==> config.mk <==
export PLATFORM = asap7
export DESIGN_NAME = filt_oup_quant
export DESIGN_NICKNAME = d
export VERILOG_FILES = /design/src/rtl/filt_oup_quant_pkg.sv /design/src/rtl/filt_oup_quant_sat.sv /design/src/rtl/filt_oup_quant.sv
export SDC_FILE = /design/constraint.sdc
export NUM_CORES = 1
export LEC_CHECK = 0
export BUFFER_PORTS_ARGS = -buffer_cell BUFx2_ASAP7_75t_R
export CELL_PAD_IN_SITES_DETAIL_PLACEMENT = 0
export CELL_PAD_IN_SITES_GLOBAL_PLACEMENT = 2
export CORE_MARGIN = 2
export CORE_UTILIZATION = 32
export CORNER = BC
export CTS_CLUSTER_SIZE = 40
export DETAILED_ROUTE_END_ITERATION = 8
export HOLD_SLACK_MARGIN = 15.0
export MAX_ROUTING_LAYER = M5
export PLACE_DENSITY_LB_ADDON = 0.2
export SLEW_MARGIN = 20
export SYNTH_ARGS = -nofsm -noshare
export SYNTH_HDL_FRONTEND = slang
export SYNTH_HIERARCHICAL = 1
export SYNTH_MINIMUM_KEEP_SIZE = 0
export SYNTH_SLANG_ARGS = --single-unit
export TNS_END_PERCENT = 100
==> constraint.sdc <==
# times in ps, capacitances in fF
create_clock -name i_clk -period 140 [get_ports i_clk]
set_input_delay 7 -clock i_clk [delete_from_list [all_inputs] [get_ports i_clk]]
set_output_delay 7 -clock i_clk [all_outputs]
set_load 5 [all_outputs]
==> src/rtl/filt_oup_quant_pkg.sv <==
// Shared arithmetic helpers for the filt_* output stages: rounding, saturation
// and the decimation phase-counter width.
package filt_pkg;

    localparam int FILT_CALC_W = 64;

    typedef logic signed [FILT_CALC_W-1:0] filt_calc_t;

    // A counter for n phases needs at least one bit, even when n is 1.
    function automatic int f_phase_w(input int n);
        return (n <= 1) ? 1 : $clog2(n);
    endfunction

    function automatic filt_calc_t f_rnd(input filt_calc_t value, input int frac, input bit mode);
        filt_calc_t v;
        v = value;
        if (mode && (frac > 0)) begin
            v = v + (filt_calc_t'(1) <<< (frac - 1));
        end
        return v >>> frac;
    endfunction

    function automatic filt_calc_t f_sat(input filt_calc_t value, input int width);
        filt_calc_t hi;
        filt_calc_t lo;
        hi = (filt_calc_t'(1) <<< (width - 1)) - filt_calc_t'(1);
        lo = -(filt_calc_t'(1) <<< (width - 1));
        if (value > hi) begin
            return hi;
        end else if (value < lo) begin
            return lo;
        end
        return value;
    endfunction

endpackage

==> src/rtl/filt_oup_quant_sat.sv <==
// Combinational signed saturator with a clip indication; shared by filt_* outputs.
module filt_sat
    import filt_pkg::*;
#(
    parameter int gp_inp_width = 17,
    parameter int gp_oup_width = 16
) (
    input  logic signed [gp_inp_width-1:0] i_data,
    output logic signed [gp_oup_width-1:0] o_data,
    output logic                           o_clip
);

    filt_calc_t ext;
    filt_calc_t sat;

    always_comb begin
        ext    = filt_calc_t'(i_data);
        sat    = f_sat(ext, gp_oup_width);
        o_data = gp_oup_width'(sat);
        o_clip = (sat != ext);
    end

endmodule

==> src/rtl/filt_oup_quant.sv <==
// Output stage after filt_mac: strobe edge detect, decimation, round then
// saturate over two pipeline stages, with a sticky clip flag.
module filt_oup_quant
    import filt_pkg::*;
#(
    parameter int gp_inp_width  = 24,
    parameter int gp_oup_width  = 16,
    parameter int gp_frac_bits  = 8,
    parameter int gp_dec_factor = 1,
    parameter int gp_rnd_mode   = 1
) (
    input  logic                           i_clk,
    input  logic                           i_rst_an,
    input  logic                           i_ena,
    input  logic signed [gp_inp_width-1:0] i_data,
    input  logic                           i_done,
    input  logic                           i_sat_clr,
    output logic signed [gp_oup_width-1:0] o_data,
    output logic                           o_valid,
    output logic                           o_sat
);

    localparam int R1_W = gp_inp_width + 1 - gp_frac_bits;
    localparam int PH_W = f_phase_w(gp_dec_factor);
    localparam logic [PH_W-1:0] PH_LAST = PH_W'(gp_dec_factor - 1);

    if (gp_inp_width - gp_frac_bits < gp_oup_width) begin : g_bad_width
        $error("filt_oup_quant: gp_inp_width - gp_frac_bits must be >= gp_oup_width");
    end
    if (gp_dec_factor < 1) begin : g_bad_dec
        $error("filt_oup_quant: gp_dec_factor must be >= 1");
    end

    logic                           done_q;
    logic [PH_W-1:0]                phase_q;
    logic [PH_W-1:0]                phase_d;
    logic                           stb;
    logic                           accept;
    logic signed [R1_W-1:0]         r1_d;
    logic signed [R1_W-1:0]         r1_p1_q;
    logic                           vld_p1_q;
    logic signed [gp_oup_width-1:0] sat_data;
    logic                           sat_clip;
    logic signed [gp_oup_width-1:0] o_data_q;
    logic                           o_valid_q;
    logic                           o_sat_q;
    logic                           o_sat_d;

    always_comb begin
        stb     = i_done & ~done_q & i_ena;
        accept  = stb & (phase_q == '0);
        phase_d = phase_q;
        if (stb) begin
            phase_d = (phase_q == PH_LAST) ? '0 : phase_q + 1'b1;
        end
        // One extra MSB keeps the +half add from wrapping at full scale.
        r1_d    = R1_W'(f_rnd(filt_calc_t'(i_data), gp_frac_bits, gp_rnd_mode != 0));
        // A clip in the same cycle as a clear wins.
        o_sat_d = (vld_p1_q & sat_clip) | (o_sat_q & ~i_sat_clr);
    end

    filt_sat #(
        .gp_inp_width(R1_W),
        .gp_oup_width(gp_oup_width)
    ) u_sat (
        .i_data(r1_p1_q),
        .o_data(sat_data),
        .o_clip(sat_clip)
    );

    always_ff @(posedge i_clk or negedge i_rst_an) begin
        if (!i_rst_an) begin
            done_q    <= 1'b0;
            phase_q   <= '0;
            vld_p1_q  <= 1'b0;
            o_valid_q <= 1'b0;
            o_sat_q   <= 1'b0;
            o_data_q  <= '0;
        end else begin
            done_q    <= i_done;
            phase_q   <= phase_d;
            // stage 1 -> stage 2 boundary
            vld_p1_q  <= accept;
            o_valid_q <= vld_p1_q;
            o_sat_q   <= o_sat_d;
            if (vld_p1_q) begin
                o_data_q <= sat_data;
            end
        end
    end

    always_ff @(posedge i_clk) begin
        if (accept) begin
            r1_p1_q <= r1_d;
        end
    end

    assign o_data  = o_data_q;
    assign o_valid = o_valid_q;
    assign o_sat   = o_sat_q;

endmodule
==> flow_summary.yaml <==
cts:
  cts_setup_buffers: 0
  clkSlewWorstSetupHoldPaths_ps: 24
  clockBufferDepth: 2
  numCtsBuffers: 5
  htreeDepth: 2
  cts.sinks: 37
  clk_latency_ps: 38
  root_buffer: "BUFx2"
  cts_tree: "done"
power_and_ir_drop:
  ir_drop_v: 0.00694
  leakage_uw: 0.0213
  power_density_nw_per_um2: 30000
min_path:
  hold_class: "in -> reg"
  hp-start: "i_sat_clr"
  hold_path_depth: 6
  hold-path-endpoint: "o_sat"
layout:
  final_nets: 361
  fillCellCount: 466
  syn_to_final_growth_pct: 37.3
  final_common_cell: "BUFx2"
  regArea_sq_um: 12.5
  final_cell_mix: "93 x BUFx2, 40 x INVx1, 20 x AND2x2, 20 x DFFASRHQNx1, 20 x TIEHIx1"
  final_util_pct: 45.6
  diodes: 0
  multiInputGateArea_sq_um: 13.3
  drive_gt1_share_pct: 52.6
sta:
  skew_ps: 3.66
  finalCritPeriodShare_pct: 94.5
  hold_violations: 0
  setup_ws_ps: 7.65
  max_clock_freq_mhz: 7560
  fin_tns_setup_ps: 0
  min_period_ps: 132
  hold_ws_ps: 17.3
  drv_slew: 0
  finalSetupViolCount: 0
  maxSlewHeadroom_pct: 78.5
  tightest_slew_ps: 68.9
  grt_setup_unrepaired: "no"
worst_setup_path:
  critPathLaunchType: "register"
  ff2ff_setup_slack_ps: 8
  arrival_ps: 161
  path_cells: "NAND3x1 -> INVx2 -> OA21x2 -> AOI21x1"
  r2r_start: "done_q"
  crit_required_ps: 169
  crit_type: "reg -> reg"
  crit_slowest_cell: "DFFASRHQNx1"
  r2r_cells: 4
  cpPeakStageDelay_ps: 46
  worst-path-max-fanout: 14
  end_kind: "register"
  rr_endpoint: "r1_p1_q[1]"
floorplan:
  core_area_sq_um: 86.3
  die-area_sq_um: 181
  die_y_um: 13.5
  die_w_um: 13.5
  initial_core_util_pct: 33.2
  num_rows: 34
  num_io_pins: 47
route:
  wl_um: 548
  dr.pass1.iters: 3
  first_iter_violations: 22
  vias: 2026
  remaining_drc_errors: 0
  via_per_inst: 5.05
  wl_per_cell_um: 1.37
  postRouteAntennaNets: 0
logic_synthesis:
  synthCells: 208
  syn-cell-area_sq_um: 28.6
  synth.avg_cell_area_sq_um: 0.138
  synth-seq-area-share_pct: 43.8
  ys_ff_latch: 37
  ys_types: 27
  ys_warn_count: 33
placed_design:
  io_buffers: 39
  place.detailed.hpwl_um: 417
  pre_cts_slack_ps: -7.64
  gp_congestion: 0.549
global_route:
  grt_max_degree: 24
  grt_first_pass_wirelength_um: 923
  grt.total_usage_pct: 5.07
  grt_overflow: 0
  grt_pass1_vias: 1960
outcome:
  outcome: "finished, final reports clean"
job:
  drv_cap: 0
## metrics by stage
stage	total power (uW)	area, sq um	instances
after floorplan	867	29.5	227
after global placement	967	35.2	345
after detailed placement	967	35.2	345
after CTS	1190	39.1	399
after global routing	1230	39.3	401
final	1180	39.3	401
## kinds of logic (layout without fill, tap and decap cells)
family / count (synthesis) / count (layout) / synth area share (%)
flops: 37 / 37 / 43.8
buf+inv: 50 / 156 / 9.58
xor+xnor: 7 / 7 / 3.92
compound gates: 46 / 46 / 18.0
fa+ha+maj: 15 / 15 / 6.88
simple gates: 52 / 52 / 17.7
other cells: 1 / 20 / 0.153
## report_power, final
| group | leakage (uW) | internal [uW] | switching [uW] |
|---|---|---|---|
| sequential | 0.00476 | 465 | 29.9 |
| combinational | 0.0162 | 241 | 240 |
| clock | 0.000364 | 76.0 | 126 |
| total | 0.0213 | 782 | 396 |
## registers in the layout (all words and copies together) (netlist names)
name	flops
done_q	1
o_data	16
o_sat	1
o_valid	1
r1_p1_q	17
vld_p1_q	1
## layout make-up
| class | instances | area share, % |
|---|---|---|
| Clock buffer | 7 | 1.41 |
| Clock inverter | 1 | 0.111 |
| Timing Repair Buffer | 107 | 20.7 |
| Sequential cell | 37 | 31.9 |
| Multi-Input combinational cell | 120 | 33.8 |
| Tap cell | 68 | 5.05 |
| Inverter | 41 | 4.71 |
| Tie cell | 20 | 2.23 |
## routing by layer
metal	vias up	track usage [%]	routed length [um]
M6	0	-	0
M1	904	-	-
M3	58	7.00	234
M4	14	1.32	32
M7	-	-	0
M2	1050	9.30	264
M5	0	1.48	18
## cells in the mapped netlist, drive strengths merged
cell type	instances	area, sq um
AND4	8	0.846
OA21	12	1.22
DFFHQN	17	4.96
INV	41	1.84
NOR2	4	0.350
AOI21	6	0.700
AND3	7	0.612
NAND2	8	0.700
NAND3	1	0.160
BUF	9	0.904
TIEHI	1	0.0437
MAJ	15	1.97
AND5	4	0.642
AOI211	4	0.700
AO21	17	1.49
AO22	1	0.131
DFFASRHQN	20	7.58
OAI21	4	0.467
AND2	20	1.75
XOR2	7	1.12
OA31	2	0.437
## how the worst max path moves through the flow
stage,startpoint,endpoint,slack (ps),cells after the start
3_5_place_dp,i_data[10],r1_p1_q[15],-8,5
2_1_floorplan,done_q,r1_p1_q[13],0.2,3
3_3_place_gp,i_data[7],r1_p1_q[15],-7,5
4_1_cts,done_q,r1_p1_q[12],6,4
5_1_grt,done_q,r1_p1_q[12],2,4
6_report,done_q,r1_p1_q[1],8,4
## worst max-delay path, delay by kind of cell, from the launching register on
kind / cells / cell delay (ps)
AOI/OAI and AO/OA: 2 / 31
buffers and inverters: 1 / 24
DFF: 1 / 46
and+or+nand+nor: 1 / 18
## repair_timing
action / 4_1_cts / 5_1_grt
gates resized for setup: 0 / 0
hold endpoints to repair: 40 / 2
hold buffers: 46 / 2
Note: power is estimated with default switching activity, not from simulation.
